**config.mk**
```make
export PLATFORM = ihp-sg13g2
export DESIGN_NAME = gpio_bank
export DESIGN_NICKNAME = d
export VERILOG_FILES = /design/src/rtl/gpio_bank.sv
export SDC_FILE = /design/constraint.sdc
export NUM_CORES = 1
export LEC_CHECK = 0
export ABC_CLOCK_PERIOD_IN_PS = 1100
export BUFFER_PORTS_ARGS = -buffer_cell sg13g2_buf_2
export CORE_MARGIN = 18
export CORE_UTILIZATION = 30
export DETAILED_ROUTE_END_ITERATION = 7
export GPL_TIMING_DRIVEN = 1
export HOLD_SLACK_MARGIN = 0.06
export PLACE_DENSITY_LB_ADDON = 0.1
export SLEW_MARGIN = 5
export SYNTH_ARGS = -nofsm -noshare
export SYNTH_HDL_FRONTEND = slang
export SYNTH_SLANG_ARGS = --single-unit
```
**constraint.sdc**
```tcl
create_clock -name clk_fpga -period 1.1 [get_ports clk_fpga]
set_input_delay 0.22 -clock clk_fpga [delete_from_list [all_inputs] [get_ports clk_fpga]]
set_output_delay 0.22 -clock clk_fpga [all_outputs]
set_load 0.05 [all_outputs]
```
**src/rtl/gpio_bank.sv**
```systemverilog
// gpio_bank: GPIO peripheral for the MicroBlaze MCS I/O bus. Inputs are
// synchronised and debounced. Outputs support full writes and per-bit
// set/clear. Debounced edges raise a maskable, W1C-latched interrupt.
module gpio_bank #(
    parameter int               N_IN            = 8,
    parameter int               N_OUT           = 8,
    parameter int               DEBOUNCE_CYCLES = 16,
    parameter logic [N_OUT-1:0] OUT_RESET       = '0
) (
    input  logic             clk_fpga,
    input  logic             reset,
    input  logic             io_addr_strobe,
    input  logic             io_read_strobe,
    input  logic             io_write_strobe,
    input  logic [31:0]      io_address,
    input  logic [31:0]      io_write_data,
    output logic [31:0]      io_read_data,
    output logic             io_ready,
    input  logic [N_IN-1:0]  switchs,
    output logic [N_OUT-1:0] leds,
    output logic             irq
);
    localparam int            CW       = $clog2(DEBOUNCE_CYCLES + 1);
    localparam logic [CW-1:0] CNT_LAST = CW'(DEBOUNCE_CYCLES - 1);

    // Register select, taken from io_address[4:2].
    typedef enum logic [2:0] {
        A_OUT  = 3'd0,
        A_IN   = 3'd1,
        A_RISE = 3'd2,
        A_FALL = 3'd3,
        A_STAT = 3'd4,
        A_SET  = 3'd5,
        A_CLR  = 3'd6,
        A_NONE = 3'd7
    } reg_sel_e;

    logic [N_IN-1:0]  r_sync1;
    logic [N_IN-1:0]  r_sync2;
    logic [N_IN-1:0]  r_stable;
    logic [N_IN-1:0]  r_prev;
    logic [CW-1:0]    r_cnt [N_IN];
    logic [N_IN-1:0]  r_rise_en;
    logic [N_IN-1:0]  r_fall_en;
    logic [N_IN-1:0]  r_status;
    logic [N_OUT-1:0] r_out;
    logic             r_ready;
    logic [31:0]      r_rdata;

    reg_sel_e         w_sel;
    logic             w_wr;
    logic             w_rd;
    logic [N_IN-1:0]  w_wdata_in;
    logic [N_OUT-1:0] w_wdata_out;
    logic [N_IN-1:0]  w_w1c;
    logic [N_IN-1:0]  w_events;
    logic [31:0]      w_rdata;
    logic             w_unused;

    assign w_sel       = reg_sel_e'(io_address[4:2]);
    // A strobe carrying both qualifiers is a write.
    assign w_wr        = io_addr_strobe & io_write_strobe;
    assign w_rd        = io_addr_strobe & io_read_strobe & ~io_write_strobe;
    assign w_wdata_in  = io_write_data[N_IN-1:0];
    assign w_wdata_out = io_write_data[N_OUT-1:0];
    // Address bits outside [4:2] and data bits above the channel width are don't-care.
    assign w_unused    = ^{io_address[31:5], io_address[1:0], io_write_data};

    // Input path: 2-flop synchroniser, then per-bit debounce into r_stable.
    always_ff @(posedge clk_fpga) begin
        // NOTE: sequential state uses non-blocking assignments so every flop samples pre-edge values.
        if (!reset) begin
            r_sync1  <= '0;
            r_sync2  <= '0;
            r_stable <= '0;
            r_prev   <= '0;
            // NOTE: r_cnt is an array of ordinary flops, not a RAM, so it can be reset like any register.
            for (int i = 0; i < N_IN; i++) r_cnt[i] <= '0;
        end else begin
            r_sync1 <= switchs;
            r_sync2 <= r_sync1;
            r_prev  <= r_stable;
            for (int i = 0; i < N_IN; i++) begin
                if (r_sync2[i] == r_stable[i]) begin
                    r_cnt[i] <= '0;
                end else if (r_cnt[i] == CNT_LAST) begin
                    // This is the DEBOUNCE_CYCLES-th differing cycle: accept the new level.
                    r_stable[i] <= r_sync2[i];
                    r_cnt[i]    <= '0;
                end else begin
                    r_cnt[i] <= r_cnt[i] + CW'(1);
                end
            end
        end
    end

    // Enabled edges of the debounced value, seen one cycle after r_stable moves.
    assign w_events = (r_stable & ~r_prev & r_rise_en) | (~r_stable & r_prev & r_fall_en);
    assign w_w1c    = (w_wr && w_sel == A_STAT) ? w_wdata_in : '0;

    // Status latch: W1C clears, a coincident edge event wins over the clear.
    always_ff @(posedge clk_fpga) begin
        if (!reset) r_status <= '0;
        else        r_status <= (r_status & ~w_w1c) | w_events;
    end

    // Writable control registers: OUT (with set/clear aliases) and edge enables.
    always_ff @(posedge clk_fpga) begin
        if (!reset) begin
            r_out     <= OUT_RESET;
            r_rise_en <= '0;
            r_fall_en <= '0;
        end else if (w_wr) begin
            case (w_sel)
                A_OUT:   r_out     <= w_wdata_out;
                A_SET:   r_out     <= r_out | w_wdata_out;
                A_CLR:   r_out     <= r_out & ~w_wdata_out;
                A_RISE:  r_rise_en <= w_wdata_in;
                A_FALL:  r_fall_en <= w_wdata_in;
                default: ;
            endcase
        end
    end

    // Read mux; write-only and unmapped addresses return zero.
    always_comb begin
        // NOTE: default assigned first so no path through this block can infer a latch.
        w_rdata = '0;
        if (w_rd) begin
            case (w_sel)
                A_OUT:   w_rdata = 32'(r_out);
                A_IN:    w_rdata = 32'(r_stable);
                A_RISE:  w_rdata = 32'(r_rise_en);
                A_FALL:  w_rdata = 32'(r_fall_en);
                A_STAT:  w_rdata = 32'(r_status);
                default: w_rdata = '0;
            endcase
        end
    end

    // Bus response: every strobe completes with zero wait states on the next cycle.
    always_ff @(posedge clk_fpga) begin
        if (!reset) begin
            r_ready <= 1'b0;
            r_rdata <= '0;
        end else begin
            r_ready <= io_addr_strobe;
            r_rdata <= w_rdata;
        end
    end

    // Gating with reset aborts an access whose completion cycle falls inside reset.
    assign io_ready     = r_ready & reset;
    assign io_read_data = io_ready ? r_rdata : '0;
    assign leds         = r_out;
    assign irq          = |r_status;
endmodule

```
**ihp-sg13g2_excerpts/config.mk**
```make
# Some lines of ihp-sg13g2/config.mk
# A value set with ?= is a default, which the design's own settings replace.
export DONT_USE_CELLS += \
sg13g2_lgcp_1 \
sg13g2_sighold \
sg13g2_slgcp_1 \
sg13g2_dfrbp_2
export MIN_ROUTING_LAYER    ?= Metal2
export MAX_ROUTING_LAYER    ?= Metal5
```
**ihp-sg13g2_excerpts/tech.lef**
```lef
# Some lines of ihp-sg13g2/lef/sg13g2_tech.lef
LAYER Metal1
  TYPE ROUTING ;
  DIRECTION HORIZONTAL ;
  PITCH 0.42 ;
  WIDTH 0.16 ;
END Metal1
LAYER Metal2
  TYPE ROUTING ;
  DIRECTION VERTICAL ;
  PITCH 0.48 ;
  WIDTH 0.20 ;
END Metal2
LAYER Metal3
  TYPE ROUTING ;
  DIRECTION HORIZONTAL ;
  PITCH 0.42 ;
  WIDTH 0.20 ;
END Metal3
LAYER Metal4
  TYPE ROUTING ;
  DIRECTION VERTICAL ;
  PITCH 0.48 ;
  WIDTH 0.20 ;
END Metal4
LAYER Metal5
  TYPE ROUTING ;
  DIRECTION HORIZONTAL ;
  PITCH 0.42 ;
  WIDTH 0.20 ;
END Metal5
# Some lines of ihp-sg13g2/lef/sg13g2_stdcell.lef
SITE CoreSite
  CLASS CORE ;
  SIZE 0.48 BY 3.78 ;
END CoreSite
```
**ihp-sg13g2_excerpts/setRC.tcl**
```tcl
# Some lines of ihp-sg13g2/setRC.tcl
# Resistance in kohm and capacitance in pF, per um of wire. Final timing uses extracted values instead.
set_layer_rc -layer Metal2 -resistance 2.53519E-03 -capacitance 1.69121E-04
set_layer_rc -layer Metal3 -resistance 1.54329E-03 -capacitance 1.82832E-04
set_layer_rc -layer Metal4 -resistance 6.31424E-04 -capacitance 1.66454E-04
set_layer_rc -layer Metal5 -resistance 6.84051E-04 -capacitance 8.57431E-05
set_wire_rc -signal -resistance 2.07259E-03 -capacitance 1.73072E-04
set_wire_rc -clock -resistance 2.48603E-03 -capacitance 1.44812E-04
```
**ihp-sg13g2_excerpts/cells.lib**
```liberty
/* An excerpt, not the whole library; the values are those that the flow read. Cells: for some kinds
   of gate, the type with the most instances after synthesis of the first run. Some cells of the
   worst setup path after layout of the first run are included. Delay tables are given for some arcs
   of that path. The other tables are samples, cut to their first index points. Other cells,
   attributes and tables are omitted. */
/* ihp-sg13g2/lib/sg13g2_stdcell_typ_1p20V_25C.lib */
library (sg13g2_stdcell_typ_1p20V_25C) {
  delay_model : table_lookup;
  capacitive_load_unit (1,pf);
  leakage_power_unit : "1pW";
  time_unit : "1ns";
  voltage_unit : "1V";
  input_threshold_pct_fall : 50;
  input_threshold_pct_rise : 50;
  nom_temperature : 25;
  nom_voltage : 1.2;
  output_threshold_pct_fall : 50;
  output_threshold_pct_rise : 50;
  slew_lower_threshold_pct_fall : 20;
  slew_lower_threshold_pct_rise : 20;
  slew_upper_threshold_pct_fall : 80;
  slew_upper_threshold_pct_rise : 80;
  operating_conditions (sg13g2_stdcell_typ_1p20V_25C) {
    process : 1;
    temperature : 25;
    voltage : 1.2;
  }
  power_lut_template (POWER_7x7ds1) {
    variable_1 : input_transition_time;
    variable_2 : total_output_net_capacitance;
  }
  lu_table_template (TIMING_DELAY_7x7ds1) {
    variable_1 : input_net_transition;
    variable_2 : total_output_net_capacitance;
  }
  power_lut_template (passive_POWER_7x1ds1) {
    variable_1 : input_transition_time;
  }
  cell (sg13g2_and2_1) {
    area : 9.072;
    cell_leakage_power : 137.61;
    pin (X) {
      direction : "output";
      function : "(A*B)";
      max_capacitance : 0.3;
      internal_power () {
        related_pin : "B";
        rise_power (POWER_7x7ds1) {
          index_1 ("0.0186, 0.0966");
          index_2 ("0.001, 0.0234");
          values ( \
            "0.00794628, 0.00835555", \
            "0.00769558, 0.00806195" \
          );
        }
      }
    }
    pin (A) {
      direction : "input";
      capacitance : 0.00254256;
    }
    pin (B) {
      direction : "input";
      capacitance : 0.00253612;
    }
  }
  cell (sg13g2_buf_1) {
    area : 7.2576;
    cell_leakage_power : 110.317;
    pin (X) {
      direction : "output";
      function : "A";
      max_capacitance : 0.3;
    }
    pin (A) {
      direction : "input";
      capacitance : 0.00226339;
    }
  }
  cell (sg13g2_buf_8) {
    area : 23.5872;
    pin (X) {
      direction : "output";
      function : "A";
      max_capacitance : 2.4;
      timing () {
        related_pin : "A";
        timing_sense : positive_unate;
        timing_type : combinational;
        cell_fall (TIMING_DELAY_7x7ds1) {
          index_1 ("0.0186, 0.0966, 0.174, 0.3294, 0.6408, 1.263, 2.5074");
          index_2 ("0.001, 0.1872, 0.312, 0.5184, 0.864, 1.44, 2.4");
          values ( \
            "0.0630408, 0.128584, 0.164302, 0.222447, 0.319423, 0.480942, 0.749679", \
            "0.100198, 0.166951, 0.202729, 0.260967, 0.357986, 0.519298, 0.787991", \
            "0.124937, 0.193854, 0.229647, 0.287936, 0.384826, 0.546217, 0.814808", \
            "0.160674, 0.234479, 0.270332, 0.328381, 0.425315, 0.58644, 0.855168", \
            "0.209615, 0.292884, 0.329405, 0.386781, 0.483137, 0.643491, 0.912004", \
            "0.270826, 0.368124, 0.405768, 0.465241, 0.5607, 0.720198, 0.98756", \
            "0.347584, 0.465706, 0.509064, 0.569767, 0.666411, 0.82741, 1.09411" \
          );
        }
      }
    }
    pin (A) {
      direction : "input";
      capacitance : 0.00856578;
    }
  }
  cell (sg13g2_dfrbpq_1) {
    area : 48.9888;
    cell_leakage_power : 510.516;
    pin (Q) {
      direction : "output";
      function : "IQ";
      max_capacitance : 0.3;
    }
    pin (CLK) {
      direction : "input";
      capacitance : 0.00276968;
      internal_power () {
        rise_power (passive_POWER_7x1ds1) {
          index_1 ("0.0186, 0.0966, 0.174");
          values ( \
            "0.0110468, 0.0106605, 0.0106869" \
          );
        }
      }
    }
    pin (D) {
      direction : "input";
      capacitance : 0.00141962;
    }
    pin (RESET_B) {
      direction : "input";
      capacitance : 0.00508666;
    }
    ff (IQ,IQN) {
      clear : "RESET_B'";
      clocked_on : "CLK";
      next_state : "D";
    }
  }
  cell (sg13g2_dfrbpq_2) {
    area : 50.8032;
    pin (Q) {
      direction : "output";
      function : "IQ";
      max_capacitance : 0.6;
      timing () {
        related_pin : "CLK";
        timing_sense : non_unate;
        timing_type : rising_edge;
        cell_fall (TIMING_DELAY_7x7ds1) {
          index_1 ("0.0186, 0.0966, 0.174, 0.3294, 0.6408, 1.263, 2.5074");
          index_2 ("0.001, 0.0468, 0.078, 0.1296, 0.216, 0.36, 0.6");
          values ( \
            "0.166796, 0.229169, 0.264228, 0.321604, 0.417295, 0.576601, 0.841756", \
            "0.204373, 0.266674, 0.301771, 0.359087, 0.454836, 0.614001, 0.879566", \
            "0.229688, 0.291984, 0.327085, 0.384473, 0.480137, 0.639458, 0.904642", \
            "0.266348, 0.328652, 0.363775, 0.42114, 0.516847, 0.676008, 0.941281", \
            "0.317347, 0.379652, 0.414753, 0.472102, 0.567793, 0.727, 0.992259", \
            "0.386113, 0.448498, 0.483598, 0.540978, 0.636648, 0.795895, 1.06114", \
            "0.47277, 0.535037, 0.570129, 0.627507, 0.723248, 0.882508, 1.14765" \
          );
        }
      }
    }
    pin (CLK) {
      direction : "input";
      capacitance : 0.00277906;
    }
    pin (D) {
      direction : "input";
      capacitance : 0.00142328;
    }
    pin (RESET_B) {
      direction : "input";
      capacitance : 0.00513072;
    }
    ff (IQ,IQN) {
      clear : "RESET_B'";
      clocked_on : "CLK";
      next_state : "D";
    }
  }
  cell (sg13g2_nand2_1) {
    area : 7.2576;
    cell_leakage_power : 81.2456;
    pin (Y) {
      direction : "output";
      function : "!(A*B)";
      max_capacitance : 0.3;
    }
    pin (A) {
      direction : "input";
      capacitance : 0.00288593;
    }
    pin (B) {
      direction : "input";
      capacitance : 0.00297812;
    }
  }
  cell (sg13g2_nor2_1) {
    area : 7.2576;
    cell_leakage_power : 82.9235;
    pin (Y) {
      direction : "output";
      function : "!(A+B)";
      max_capacitance : 0.3;
    }
    pin (A) {
      direction : "input";
      capacitance : 0.00304068;
    }
    pin (B) {
      direction : "input";
      capacitance : 0.00291906;
    }
  }
  cell (sg13g2_nor4_2) {
    area : 21.7728;
    pin (Y) {
      direction : "output";
      function : "!(A+B+C+D)";
      max_capacitance : 0.6;
      timing () {
        related_pin : "A";
        timing_sense : negative_unate;
        timing_type : combinational;
        cell_rise (TIMING_DELAY_7x7ds1) {
          index_1 ("0.0186, 0.0966, 0.174, 0.3294, 0.6408, 1.263, 2.5074");
          index_2 ("0.001, 0.0468, 0.078, 0.1296, 0.216, 0.36, 0.6");
          values ( \
            "0.111204, 0.386114, 0.570494, 0.875226, 1.38517, 2.23498, 3.65122", \
            "0.13666, 0.41212, 0.597162, 0.9026, 1.41326, 2.26325, 3.67965", \
            "0.153314, 0.431654, 0.616906, 0.92241, 1.43355, 2.28362, 3.69974", \
            "0.175937, 0.465974, 0.651832, 0.95763, 1.47227, 2.31937, 3.73643", \
            "0.202236, 0.523651, 0.715443, 1.02435, 1.53574, 2.3867, 3.80406", \
            "0.226634, 0.61119, 0.819002, 1.14323, 1.66535, 2.51877, 3.93516", \
            "0.251214, 0.738489, 0.981652, 1.3404, 1.89618, 2.77534, 4.20275" \
          );
        }
      }
    }
    pin (A) {
      direction : "input";
      capacitance : 0.00575888;
    }
    pin (B) {
      direction : "input";
      capacitance : 0.00571716;
    }
    pin (C) {
      direction : "input";
      capacitance : 0.00567206;
    }
    pin (D) {
      direction : "input";
      capacitance : 0.00553397;
    }
  }
}
```
# [Yosys cells after proc, flatten, opt, wreduce, memory -nomap -nowiden]
# Memories as Yosys holds them, arrays and structs flattened.
# Cells that the tools add are included.
[word_totals] reg_bits=97 mem_bits_rw=40 output_inout_bits=42 wordCells=231 memories=1
[memory_table] name="r_cnt" depth=8 width=5 read_ports=8 rd_clocked_by_memory_dff=0 wr=8 line_no="42" source="logic [CW-1:0] r_cnt [N_IN];"
[classes] add_sub_neg=8 eq_ne=22 muxes=117 bitwise=50 reduce_logical=16
[ops] cell="$mux 5" n=24
[ops] cell="$mux 1" n=89
[ops] cell="$and 8x8->8" n=6
[ops] cell="$add 5x1->5 const B" n=8
[ops] cell="$eq 5x4->1 const B" n=8
[ops] cell="$pmux 8 s5" n=1
[ops] cell="$mux 32" n=1
[ops] cell="$not 8->8" n=4
[ops] cell="$or 1x1->1" n=24
[ops] cell="$or 8x8->8" n=3
[ops] cell="$pmux 8 s3" n=1
[ops] cell="$reduce_and 2->1" n=12
[ops] cell="$eq 3x3->1 const B" n=3
[ops] cell="$not 1->1" n=9
[ops] cell="$eq 1x1->1" n=8
[ops] cell="$mux 8" n=1
[ops] cell="$reduce_or 8->1" n=1
[ops] cell="$eq 3x2->1 const B" n=2
[ops] cell="$and 1x1->1" n=4
[ops] cell="$eq 3x1->1 const B" n=1
[ops] cell="$logic_not 3->1" n=1
[ops] cell="$reduce_bool 3->1" n=1
[ops] cell="$logic_and 1x1->1" n=1

# [Longest topological paths before layout]
# Gate-level depths: netlist of the first run.
# An unclocked memory read counts as a cell.
[logic_depth] depth_word=8 depth_mapped=7 depth_no_buf=4

# [Worst setup path before layout of the first run]
# No wires, ideal clock.
[synth_timing] path_kind="input-to-output" from="input port reset" to="output port io_read_data[0]" arrival_time_ns=0.894 setup_slack_ns=-0.014 cell_stages=4 path_cell_list="buf_8 -> and2_1 -> buf_1 -> and2_1"
[synth_via] elab_chain_cells=2
[synth_lines] element="start: declaration" line_no="11" source="input logic reset,"
[synth_lines] element="$and 1x1->1" line_no="153" source="assign io_ready = r_ready & reset;"
[synth_lines] element="via io_ready" line_no="18" source="output logic io_ready,"
[synth_lines] element="$mux 32" line_no="154" source="assign io_read_data = io_ready ? r_rdata : '0;"
[synth_lines] element="end: declaration" line_no="17" source="output logic [31:0] io_read_data,"
# The timed path passes the listed nets, and every way through them passes these cells.

# [Worst setup path in the final report of the first run]
[layout_timing] from="register r_status[7]" to="output port irq"
[layout_via] elab_chain_cells=1
[layout_lines] element="start: declaration" line_no="45" source="logic [N_IN-1:0] r_status;"
[layout_lines] element="start signal: assignment" line_no="104" source="else r_status <= (r_status & ~w_w1c) | w_events;"
[layout_lines] element="$reduce_or 8->1" line_no="156" source="assign irq = |r_status;"
[layout_lines] element="end: declaration" line_no="21" source="output logic irq"
# No other way between the ends.

# [Cells and area after synthesis of the first run, for the excerpt's cell types]
[synth_cells_by_type] lib_cell="dfrbpq_1" n=113 total_area_um2=5535.7
[synth_cells_by_type] lib_cell="nor2_1" n=48 total_area_um2=348.4
[synth_cells_by_type] lib_cell="buf_1" n=46 total_area_um2=333.8
[synth_cells_by_type] lib_cell="nand2_1" n=44 total_area_um2=319.3
[synth_cells_by_type] lib_cell="and2_1" n=42 total_area_um2=381.0
[synth_cells_by_type] lib_cell="buf_8" n=4 total_area_um2=94.3
[synth_cells_by_type] lib_cell="nor4_2" n=2 total_area_um2=43.5
[synth_cells_by_type] lib_cell="types not in the excerpt (23)" n=233 total_area_um2=2610.0
[synth_cells_by_type] lib_cell="all cells" n=532 total_area_um2=9666.2

# [Cell delays on the worst setup path of the routed design of the first run]
# Loads are pin plus wire capacitance. Wire resistance can move a delay away from a plain table lookup.
[layout_path_start] path_kind="reg-to-output" launch_clock_arrival_ns=0.3727
[layout_arcs] lib_cell="dfrbpq_2" arc="CLK to Q" edges="rise to fall" input_wire_delay_ns=0.0000 input_transition_ns=0.0228 load_pF=0.0098 cell_delay_ns=0.1808 t_out_ns=0.5535
[layout_arcs] lib_cell="nor4_2" arc="A to Y" edges="fall to rise" input_wire_delay_ns=0.0001 input_transition_ns=0.0288 load_pF=0.0143 cell_delay_ns=0.1945 t_out_ns=0.7481
[layout_arcs] lib_cell="nand2_2" arc="A to Y" edges="rise to fall" input_wire_delay_ns=0.0004 input_transition_ns=0.1756 load_pF=0.0121 cell_delay_ns=0.0959 t_out_ns=0.8444
[layout_arcs] lib_cell="buf_8" arc="A to X" edges="fall to fall" input_wire_delay_ns=0.0002 input_transition_ns=0.0707 load_pF=0.0529 cell_delay_ns=0.1060 t_out_ns=0.9506
[layout_capture] arrival_time_ns=0.9514 required_time_ns=0.8800 setup_slack_ns=-0.0714

==> summary.md, run 1 <==
| Metric | Value |
|---|---|
| Die area | 46400 sq um |
| Placed cell areas | 10900 sq um |
| CP required | 0.88 ns |
| CP max-delay cell | nor4_2 |
| Critical path class | flop to output port |
| Reg clk slew, reported paths | 0.02 ns |
| Crit Path Max Fanout | 2 |
| GR Util All Layers | 4.98% |
| Worst-margin pin slew | 0.207 ns |
| Worst skew pair latency | 0.37 ns |
| Kind of end point of the critical path | output port |
| DR DRC count | 0 |
| Number of CTS-inserted buffers | 49 |
| Vias in the first global route | 4157 |
| Final Max Slew Viols | 0 |
| Worst EP arrival | 0.95 ns |
| Filler cells | 1956 |
| # H-tree levels | 5 |
| Final HPWL DP | 12.6 mm |
| Largest family of logic cells by synthesized area | simple AND/OR/NAND/NOR gates |
| Final WL | 16.7 mm |
| Worst R2R Path Depth | 3 |
| Vias/cell | 5.03 |
| Mapped cell area | 9670 sq um |
| Comb pwr share | 3.5% |
| Part of the power in registers | 46.8% |
| PnR Total Power | 12.1 mW |
| Via Count | 3929 |
| Area Growth Syn to Fin | 33.2% |
| Synth Flop Type | dfrbpq_1 |
| Minimum clock period | 1.17 ns |
| Final setup violation count | 7 |
| DRT iter0 DRCs | 161 |
| VDD IR max | 10700 uV |
| I/O pins | 119 |
| Chip width | 216 microns |
| Fin cells | 781 |
| Syn_area_per_cell | 18.2 sq um |
| Setup WS post-layout | -0.0714 ns |
| Startpoint types | flop |
| Gate Count Post-Synth | 532 |
| Chip height | 216 microns |
| Synth cell types | 30 |
| Clk_skew | 0.0151 ns |
| Drt first pass iters | 4 |
| Worst hold path class | input port to flop |
| N_taps | 0 |
| Starting Density | 30.4% |
| Mux share of post-synthesis cell area | 3.19% |
| Clock network power share | 49.7% |
| Ant. Diodes | 0 |
| Seq/Total Area, Yosys | 57.3% |
| Slew HR | 91.7% |
| Internal power | 10.1 mW |
| Critical path's largest stage delay | 0.19 ns |
| Max Fclk | 854 MHz |
| Reg2reg end | r_cnt[1][3]$_SDFF_PN0_ |
| Clk sinks | 113 |
| Reg-to-Reg Start | r_stable[4]$_SDFFE_PN0P_ |
| Max-cap viol count | 0 |
| Compound-gate portion of the synthesized area | 8.79% |
| Nets | 845 |
| Routed len/inst | 21.4 microns |
| Hold Fails Final Rpt | 0 |
| Number of synthesis warnings | 1 |
| Core footprint | 31800 sq um |
| Post-layout util | 40.5% |
| Worst hold slack | 0.0832 ns |
| Placed cells | 700 |
| RSZ-0062 raised after global routing | yes |
| Yosys reg bits | 113 |
| Status | finished, violations left |
| Num rows | 47 |
| Total global routing overflow | 0 |
| TritonCTS clock tree | done |
| Input/output buffers | 41 |
| PD cells | 937 nW/um^2 |
| Pin count of the biggest net entering global routing | 17 |
| CP Capture Point | irq |
| Critical Path, Cell by Cell | nor4_2 > nand2_2 > buf_8 |
| Final Cell Area | 12900 sq um |
| RD Place Congestion | 0.457 |
| Psw | 1.96 mW |
| Xor/xnor share of the synthesized area | 5.26% |
| Worst R2R Setup Slack | 0.31 ns |
| First-pass GRT wire length | 26.4 mm |
| Post-route ant nets | 0 |
| Simple logic cell fraction of the synthesized area | 18.5% |
| Net Sw Frac | 16.2% |
| Initial antenna violation count | 0 |
| Share of cells above drive strength 1 | 15.1% |
| Violated checks | fanout limit, setup timing |
| CTS Root Cell | buf_8 |
| Maximum clock insertion buffer count | 3 |
| LEAKAGE | 1260 nW |
| Crit path launch | r_status[7]$_SDFF_PN0_ |
| Final Cycle Share | 106% |
| Pins over their fanout limit | 1 |
power by group through the flow:
stage	Clock, mW	Sequential [mW]	Combinational (mW)
floorplan	0	5.70	0.293
global placement	0	5.69	0.381
detailed placement	0	5.69	0.382
CTS	6.10	5.65	0.413
global route	6.32	5.65	0.472
finish	6.00	5.65	0.424
registers in the layout, indices dropped and copies added, names as in the netlist:
signal and flops:
r_cnt 40, leds 8, r_fall_en 8, r_prev 8
r_rdata 8, r_rise_en 8, r_stable 8, r_status 8
r_sync1 8, r_sync2 8, r_ready 1
stage by stage:
step	TNS, ns	setup slack, ns
2_1_floorplan	-0.110	-0.0138
3_3_place_gp	-0.443	-0.0548
3_5_place_dp	-0.410	-0.0698
4_1_cts	-0.601	-0.111
5_1_grt	-1.24	-0.164
6_report	-0.403	-0.0714
cells in the final DEF (no fill, tap or decap), types with 9 or more instances in the layout:
master	n
a21oi_1	24
a22oi_1	24
and2_1	41
buf_1	36
buf_16	16
buf_2	42
buf_8	45
dfrbpq_1	110
dlygate4sd3_1	13
inv_1	33
mux2_1	17
nand2_1	43
nand2b_1	9
nand4_1	16
nor2_1	48
nor2b_1	17
o21ai_1	41
tiehi	113
tielo	24
xor2_1	27
cells by family (layout without fill, tap and decap cells):
| kind of cell | Yosys count | count (layout) |
|---|---|---|
| other | 2 | 137 |
| AO/OA/AOI/OAI | 89 | 89 |
| multiplexers | 17 | 17 |
| buffers and inverters | 74 | 188 |
| AND/OR/NAND/NOR | 202 | 202 |
| flip-flops | 113 | 113 |
| XOR/XNOR | 35 | 35 |
worst min path at each step:
| stage | endpoint | slack (ns) | from | cells past startpoint |
|---|---|---|---|---|
| after detailed placement | r_sync2[0]$_SDFF_PN0_ | 0.25 | r_sync1[0]$_SDFF_PN0_ | 1 |
| final | r_rise_en[1]$_SDFFE_PN0P_ | 0.08 | io_write_data[1] | 3 |
| after global placement | r_sync2[4]$_SDFF_PN0_ | 0.25 | r_sync1[4]$_SDFF_PN0_ | 1 |
| after CTS | r_rise_en[5]$_SDFFE_PN0P_ | 0.06 | io_write_data[5] | 3 |
| after floorplan | r_sync2[0]$_SDFF_PN0_ | 0.25 | r_sync1[0]$_SDFF_PN0_ | 1 |
| after global routing | r_rise_en[6]$_SDFFE_PN0P_ | 0.06 | io_write_data[6] | 3 |
cell usage after synthesis (8+ instances only):
| master | instances | share of area (%) |
|---|---|---|
| and2_1 | 42 | 3.9 |
| nand4_1 | 16 | 1.8 |
| a22oi_1 | 24 | 2.7 |
| nor2b_1 | 17 | 1.6 |
| nor2_1 | 48 | 3.6 |
| nand2b_1 | 9 | 0.84 |
| and4_1 | 8 | 1.2 |
| dfrbpq_1 | 113 | 57 |
| inv_1 | 18 | 1.0 |
| a21oi_1 | 24 | 2.3 |
| xnor2_1 | 8 | 1.2 |
| nand3_1 | 8 | 0.75 |
| xor2_1 | 27 | 4.1 |
| nand2_1 | 44 | 3.3 |
| o21ai_1 | 41 | 3.8 |
| buf_1 | 46 | 3.5 |
| mux2_1 | 17 | 3.2 |
layer usage:
metal	GRT usage, %	vias to the layer above	routed length (microns)
Metal4	0.0857	0	239
Metal2	12.1	1693	9020
Metal1	-	2196	-
Metal5	0	-	0
Metal3	8.15	40	7460
critical path, delay by kind of cell, from the launching register on:
family	cells	cell delay (ns)
simple gates	2	0.29
buf+inv	1	0.11
flops	1	0.18
repair_timing:
item                                    in CTS  in global routing
hold endpoints to repair                    11                  2
endpoints found under the setup margin       9                 10
pin swaps                                    9                  1
setup buffers                                4                  0
hold buffers                                11                  2
gates resized for setup                     28                  1
layout make-up:
type | count | area (sq um) | area share [%]
clock buffers | 49 | 1500 | 11.7
clock inverters | 15 | 81.6 | 0.634
inverters | 19 | 105 | 0.817
multi-input cells | 343 | 3480 | 27.0
flip-flops and latches | 113 | 5540 | 43.0
tie cells | 137 | 994 | 7.72
repair buffers | 105 | 1170 | 9.06
Note: power is estimated with default switching activity, not from simulation.
==> run 2, diff against run 1 <==
- ABC_CLOCK_PERIOD_IN_PS: 1100 -> 1200
- clock period: 1.1 -> 1.2 ns (I/O delays scaled with it)
==> run 2 against run 1 <==
The run still ends with fanout limit, setup timing unresolved. Wire length shrank 0.89%. Critical path depth is the same. Die area is the same. Sequential share of layout area grew 0.32 points. Core utilization shrank 0.31 points. Clock skew grew 0.0021 ns. Worst setup slack gained 0.053 ns. Register-to-register slack gained 0.11 ns. Clock power shrank 8.2%. Largest cell class unchanged.
==> summary.md, run 2 (synthesis gave the netlist of run 1 again) <==
| Metric | Value |
|---|---|
| Setup WS pre-CTS | -0.0337 ns (+0.0361 ns) |
| Most common cell after layout, fill and taps aside | tiehi |
| TritonCTS clock tree | done |
| CP max-delay cell | nor4_2 |
| Max Fclk | 821 MHz |
| Max-cap viol count | 0 (unchanged) |
| PD cells | 866 nW/um^2 (-7.6%) |
| Vias in the first global route | 4005 (-3.7%) |
| Via Count | 3845 (-2.1%) |
| Clk sinks | 113 (unchanged) |
| Psw | 1.81 mW (-7.8%) |
| Commonest cells after routing, fill and taps aside | 113 x tiehi, 111 x dfrbpq_1, 48 x nor2_1, 44 x buf_8, 43 x nand2_1 |
| Final setup violation count | 1 (-6) |
| Clk_skew | 0.0173 ns (+0.00215 ns) |
| Clock network power share | 49.8% (about the same) |
| Pins over their fanout limit | 1 (unchanged) |
| First-pass GRT wire length | 26.0 mm (-1.7%) |
| Setup TNS | -0.0182 ns (+0.385 ns) |
| Violated checks | fanout limit, setup timing |
| GR Util All Layers | 4.94% (-0.042 points) |
| Total global routing overflow | 0 (unchanged) |
| Kind of end point of the critical path | output port |
| DR DRC count | 0 (unchanged) |
| Net Sw Frac | 16.3% (+0.089 points) |
| Part of the power in registers | 46.8% (about the same) |
| Share of cells above drive strength 1 | 14.7% (-0.45 points) |
| Critical Path, Cell by Cell | nor4_2 > nand2_2 > buf_8 |
| N_taps | 0 (unchanged) |
| Reg clk slew, reported paths | 0.02 ns (about the same) |
| Critical path class | flop to output port |
| CP required | 0.96 ns (+0.08 ns) |
| CTS Root Cell | buf_8 |
| Crit Path Max Fanout | 2 (unchanged) |
| Input/output buffers | 41 (unchanged) |
| Internal power | 9.26 mW (-8.4%) |
| Status | finished, violations left |
| Chip width | 216 microns (unchanged) |
| Worst hold path class | input port to flop |
| Comb pwr share | 3.4% (about the same) |
| Maximum clock insertion buffer count | 3 (unchanged) |
| Starting Density | 30.4% (unchanged) |
| Nets | 835 (-1.2%) |
| Routed len/inst | 21.5 microns (+0.40%) |
| Core footprint | 31800 sq um (unchanged) |
| Final HPWL DP | 12.4 mm (-1.5%) |
| Max reg flops | 40 (unchanged) |
| Drt first pass iters | 4 (unchanged) |
| Final WL | 16.6 mm (-0.89%) |
| Most flop-heavy register | r_cnt |
| LEAKAGE | 1260 nW (+0.30%) |
| Num rows | 47 (unchanged) |
| Hold Fails Final Rpt | 0 (unchanged) |
| Worst-margin pin slew | 0.250 ns (+0.0433 ns) |
| DRT iter0 DRCs | 96 (-40%) |
| I/O pins | 119 (unchanged) |
| Worst hold slack | 0.0806 ns (-0.00259 ns) |
| Minimum clock period | 1.22 ns |
| Final Max Slew Viols | 0 (unchanged) |
| Final Cycle Share | 102% |
| Worst EP arrival | 0.98 ns (+0.03 ns) |
| Slew HR | 90.0% (-1.7 points) |
| Number of CTS-inserted buffers | 49 (unchanged) |
| RD Place Congestion | 0.458 (+0.22%) |
| Worst skew pair latency | 0.38 ns (about the same) |
| Setup WS post-layout | -0.0182 ns (+0.0532 ns) |
| Vias/cell | 4.99 (-0.87%) |
| Area Growth Syn to Fin | 32.2% |
| Critical path's largest stage delay | 0.20 ns (about the same) |
| Chip height | 216 microns (unchanged) |
| Layer with the highest usage | Metal2 |
| Pin count of the biggest net entering global routing | 17 (unchanged) |
| Filler cells | 1974 (+0.92%) |
| Ant. Diodes | 0 (unchanged) |
| # H-tree levels | 5 (unchanged) |
| VDD IR max | 9430 uV (-12%) |
| PnR Total Power | 11.1 mW (-8.3%) |
| Initial antenna violation count | 0 (unchanged) |
| Startpoint types | flop |
| Die area | 46400 sq um (unchanged) |
| GR Layer Usage Metal4 | 0% (-0.086 points) |
| GR Util Metal3 | 8.02% (-0.13 points) |
| Post-route ant nets | 0 (unchanged) |
| Metal2 usage | 12.2% (+0.057 points) |
| RSZ-0062 raised after global routing | yes |
## run 2: cell types whose count changed in the layout (fill, tap and decap cells not counted)
cell and delta:
dlygate4sd3_1 -1, dfrbpq_1 +1, buf_2 -4, buf_1 -5, buf_8 -1, buf_4 +1
dfrbpq_2 -1
## run 2: per-stage QoR
step / instances / utilization (%) / cell area (sq um)
after global routing: 771 / 40.2 / 12800
final: 771 / 40.2 / 12800
after detailed placement: 692 / 33.9 / 10800
after floorplan: 667 / - / 10600
after CTS: 767 / 39.7 / 12600
after global placement: 692 / 33.9 / 10800
## run 2: repair_timing
item | CTS | global route
endpoints found under the setup margin | 5 | 10
gates resized for setup | 17 | 10
pin swaps | 6 | 1
endpoints found under the hold margin | 8 | 4
setup buffers | 3 | 0
hold buffers | 8 | 4
## run 2: final cells by class
type,count,area [sq um],area share (%)
clock buffers,49,1500,11.8
tie cells,137,994,7.78
multi-input cells,343,3480,27.3
repair buffers,95,1070,8.37
clock inverters,15,81.6,0.639
flip-flops and latches,113,5540,43.4
inverters,19,105,0.824
## run 2: critical path: cells and delay by family, from the launching register on
family / cells / cell delay [ns]
simple gates: 2 / 0.31
buf+inv: 1 / 0.11
flops: 1 / 0.19
## run 2: layer usage
| layer | vias up | wire (microns) |
|---|---|---|
| Metal5 | - | 0 |
| Metal4 | 0 | 277 |
| Metal3 | 52 | 7150 |
| Metal2 | 1607 | 9140 |
| Metal1 | 2186 | - |
## run 2: worst paths after layout
check	slack, ns	startpoint	endpoint	cells past startpoint
max	-0.02	r_status[7]$_SDFF_PN0_	irq	3
min	0.08	io_write_data[4]	r_rise_en[4]$_SDFFE_PN0P_	3
max reg2reg	0.42	r_stable[4]$_SDFFE_PN0P_	r_cnt[1][3]$_SDFF_PN0_	3
min reg2reg	0.26	r_sync1[4]$_SDFF_PN0_	r_sync2[4]$_SDFF_PN0_	1
## run 2: power groups by stage
stage | clock network, mW | registers (mW) | logic (mW)
after global placement | 0 | 5.22 | 0.342
after floorplan | 0 | 5.22 | 0.269
final | 5.51 | 5.18 | 0.376
after global routing | 5.86 | 5.18 | 0.418
after CTS | 5.62 | 5.18 | 0.363
after detailed placement | 0 | 5.22 | 0.344
==> run 3, diff against run 2 <==
- CELL_PAD_IN_SITES_DETAIL_PLACEMENT: unset -> 1
- CELL_PAD_IN_SITES_GLOBAL_PLACEMENT: unset -> 2
- GPL_ROUTABILITY_DRIVEN: unset -> 1
==> run 3 against run 2 <==
The run ends with fanout limit unresolved. Via count is 2.7% higher. Critical path depth stayed put. Sequential power barely moved. Global-route usage is 0.51 points higher. Critical path type unchanged. Critical endpoint unchanged. Largest power group unchanged.
==> summary.md, run 3 (synthesis gave the netlist of run 1 again) <==
| Metric | Value |
|---|---|
| Clk_skew | 0.00342 ns (-0.0138 ns) |
| Reg area | 5540 sq um (about the same) |
| Vias in the first global route | 4425 (+10%) |
| Worst skew pair latency | 0.37 ns (about the same) |
| Post-route ant nets | 0 (unchanged) |
| PnR Total Power | 11.1 mW (+0.13%) |
| Psw | 1.82 mW (+0.82%) |
| Slew HR | 91.0% (+1.0 points) |
| Final HPWL DP | 13.8 mm (+11%) |
| Violated checks | fanout limit |
| Hold Crit Start | io_write_data[4] |
| Setup WS post-layout | 0.0176 ns (+0.0358 ns) |
| Internal power | 9.26 mW (about the same) |
| I/O pins | 119 (unchanged) |
| Starting Density | 30.4% (unchanged) |
| Final WL | 18.2 mm (+10%) |
| Net Sw Frac | 16.4% (+0.11 points) |
| Initial antenna violation count | 0 (unchanged) |
| Pin count of the biggest net entering global routing | 17 (unchanged) |
| Reg-to-Reg Start | r_stable[6]$_SDFFE_PN0P_ |
| Die area | 46400 sq um (unchanged) |
| Worst hold slack | 0.0808 ns (+0.000175 ns) |
| Number of CTS-inserted buffers | 49 (unchanged) |
| DRT iter0 DRCs | 132 (+38%) |
| Core footprint | 31800 sq um (unchanged) |
| Maximum clock insertion buffer count | 3 (unchanged) |
| GR Util All Layers | 5.45% (+0.51 points) |
| First-pass GRT wire length | 28.8 mm (+11%) |
| Worst hold path class | input port to flop |
| Most common cell after layout, fill and taps aside | tiehi |
| CTS Root Cell | buf_8 |
| N_taps | 0 (unchanged) |
| Share of cells above drive strength 1 | 15.2% (+0.59 points) |
| VDD IR max | 14000 uV (+48%) |
| Part of the power in registers | 46.7% (about the same) |
| Worst-margin pin slew | 0.224 ns (-0.0258 ns) |
| PD cells | 868 nW/um^2 (+0.20%) |
| TritonCTS clock tree | done |
| Chip width | 216 microns (unchanged) |
| Num rows | 47 (unchanged) |
| Crit path launch | r_status[6]$_SDFF_PN0_ |
| Startpoint types | flop |
| Final setup violation count | 0 (-1) |
| DR DRC count | 0 (unchanged) |
| Comb pwr share | 3.5% (about the same) |
| Clock network power share | 49.8% (about the same) |
| Max Fclk | 846 MHz (+3.0%) |
| Final Cycle Share | 98.5% (-3.0 points) |
| Setup WS pre-CTS | -0.0442 ns (-0.0105 ns) |
| Critical path class | flop to output port |
| Max-cap viol count | 0 (unchanged) |
| Worst EP arrival | 0.94 ns (-0.04 ns) |
| Kind of end point of the critical path | output port |
| Most flop-heavy register | r_cnt |
| Final Max Slew Viols | 0 (unchanged) |
| CP required | 0.96 ns (about the same) |
| Drt first pass iters | 4 (unchanged) |
| RSZ-0062 raised after global routing | yes |
| Vias/cell | 5.10 (+2.3%) |
| Via Count | 3948 (+2.7%) |
| Pins over their fanout limit | 1 (unchanged) |
| Area Growth Syn to Fin | 32.1% (about the same) |
| Routed len/inst | 23.6 microns (+9.7%) |
| Filler cells | 2187 (+11%) |
| Clk sinks | 113 (unchanged) |
| LEAKAGE | 1200 nW (-4.9%) |
| Multi-input logic area | 3480 sq um (unchanged) |
| # H-tree levels | 5 (unchanged) |
| Setup TNS | 0 ns (+0.0182 ns) |
| Crit Path Max Fanout | 2 (unchanged) |
| Max reg flops | 40 (unchanged) |
| Total global routing overflow | 0 (unchanged) |
| Commonest cells after routing, fill and taps aside | 113 x tiehi, 109 x dfrbpq_1, 48 x nor2_1, 43 x nand2_1, 42 x buf_8 |
| Minimum clock period | 1.18 ns (-0.0358 ns) |
| Reg clk slew, reported paths | 0.02 ns (about the same) |
| RD Place Congestion | 0.464 (+1.4%) |
| Hold Fails Final Rpt | 0 (unchanged) |
| Ant. Diodes | 0 (unchanged) |
| Nets | 838 (+0.36%) |
| Input/output buffers | 41 (unchanged) |
| Status | finished, violations left |
| Chip height | 216 microns (unchanged) |
-- run 3: cell count changes in the layout (fill, tap and decap cells not counted), sizes merged --
cell and delta:
buf +6, dlygate4sd3 -3
-- run 3: worst paths after layout --
path	end	slack, ns	cells past startpoint
max reg2reg	r_cnt[1][13]$_SDFF_PN0_	0.39	3
min reg2reg	r_sync2[4]$_SDFF_PN0_	0.26	1
max	irq	0.02	3
min	r_rise_en[4]$_SDFFE_PN0P_	0.08	3
-- run 3: worst max-delay path, cell delays in order, from the launching register on --
cell	delay, ns
dfrbpq_2	0.18
nor4_2	0.19
nand2_2	0.10
buf_8	0.10
-- run 3: area by class of cell --
class	count	area share, %
Sequential cell	113	43.4
Multi-Input combinational cell	343	27.3
Clock buffer	49	11.8
Timing Repair Buffer	98	8.27
Tie cell	137	7.79
Inverter	19	0.824
Clock inverter	15	0.640
-- run 3: power groups by stage --
stage               clock, mW  sequential, mW  combinational [mW]
floorplan                   0            5.22               0.269
global placement            0            5.22               0.353
detailed placement          0            5.22               0.357
CTS                      5.63            5.18               0.379
global route             5.84            5.18               0.426
finish                   5.52            5.18               0.384
-- run 3: through the flow --
stage,util [%],cell area [sq um],cells
after floorplan,-,10600,667
after global placement,34.1,10900,697
after detailed placement,34.1,10900,697
after CTS,40.0,12700,772
after global routing,40.1,12800,774
final,40.1,12800,774
-- run 3: layer usage --
metal   global-route usage, %  part of all wire (%)  vias to the layer above  routed length, microns
Metal1                      -                     -                     2189                       -
Metal2                   13.3                    54                     1740                    9930
Metal3                   8.95                    45                       19                    8200
Metal4                      0                  0.62                        0                     113
Metal5                      0                     0                        -                       0
-- run 3: what timing repair did --
item	in CTS	in global routing
setup buffers	2	2
setup endpoints to repair	6	9
pin swaps	7	3
resized for setup	20	4
endpoints found under the hold margin	9	0
hold buffers	9	0
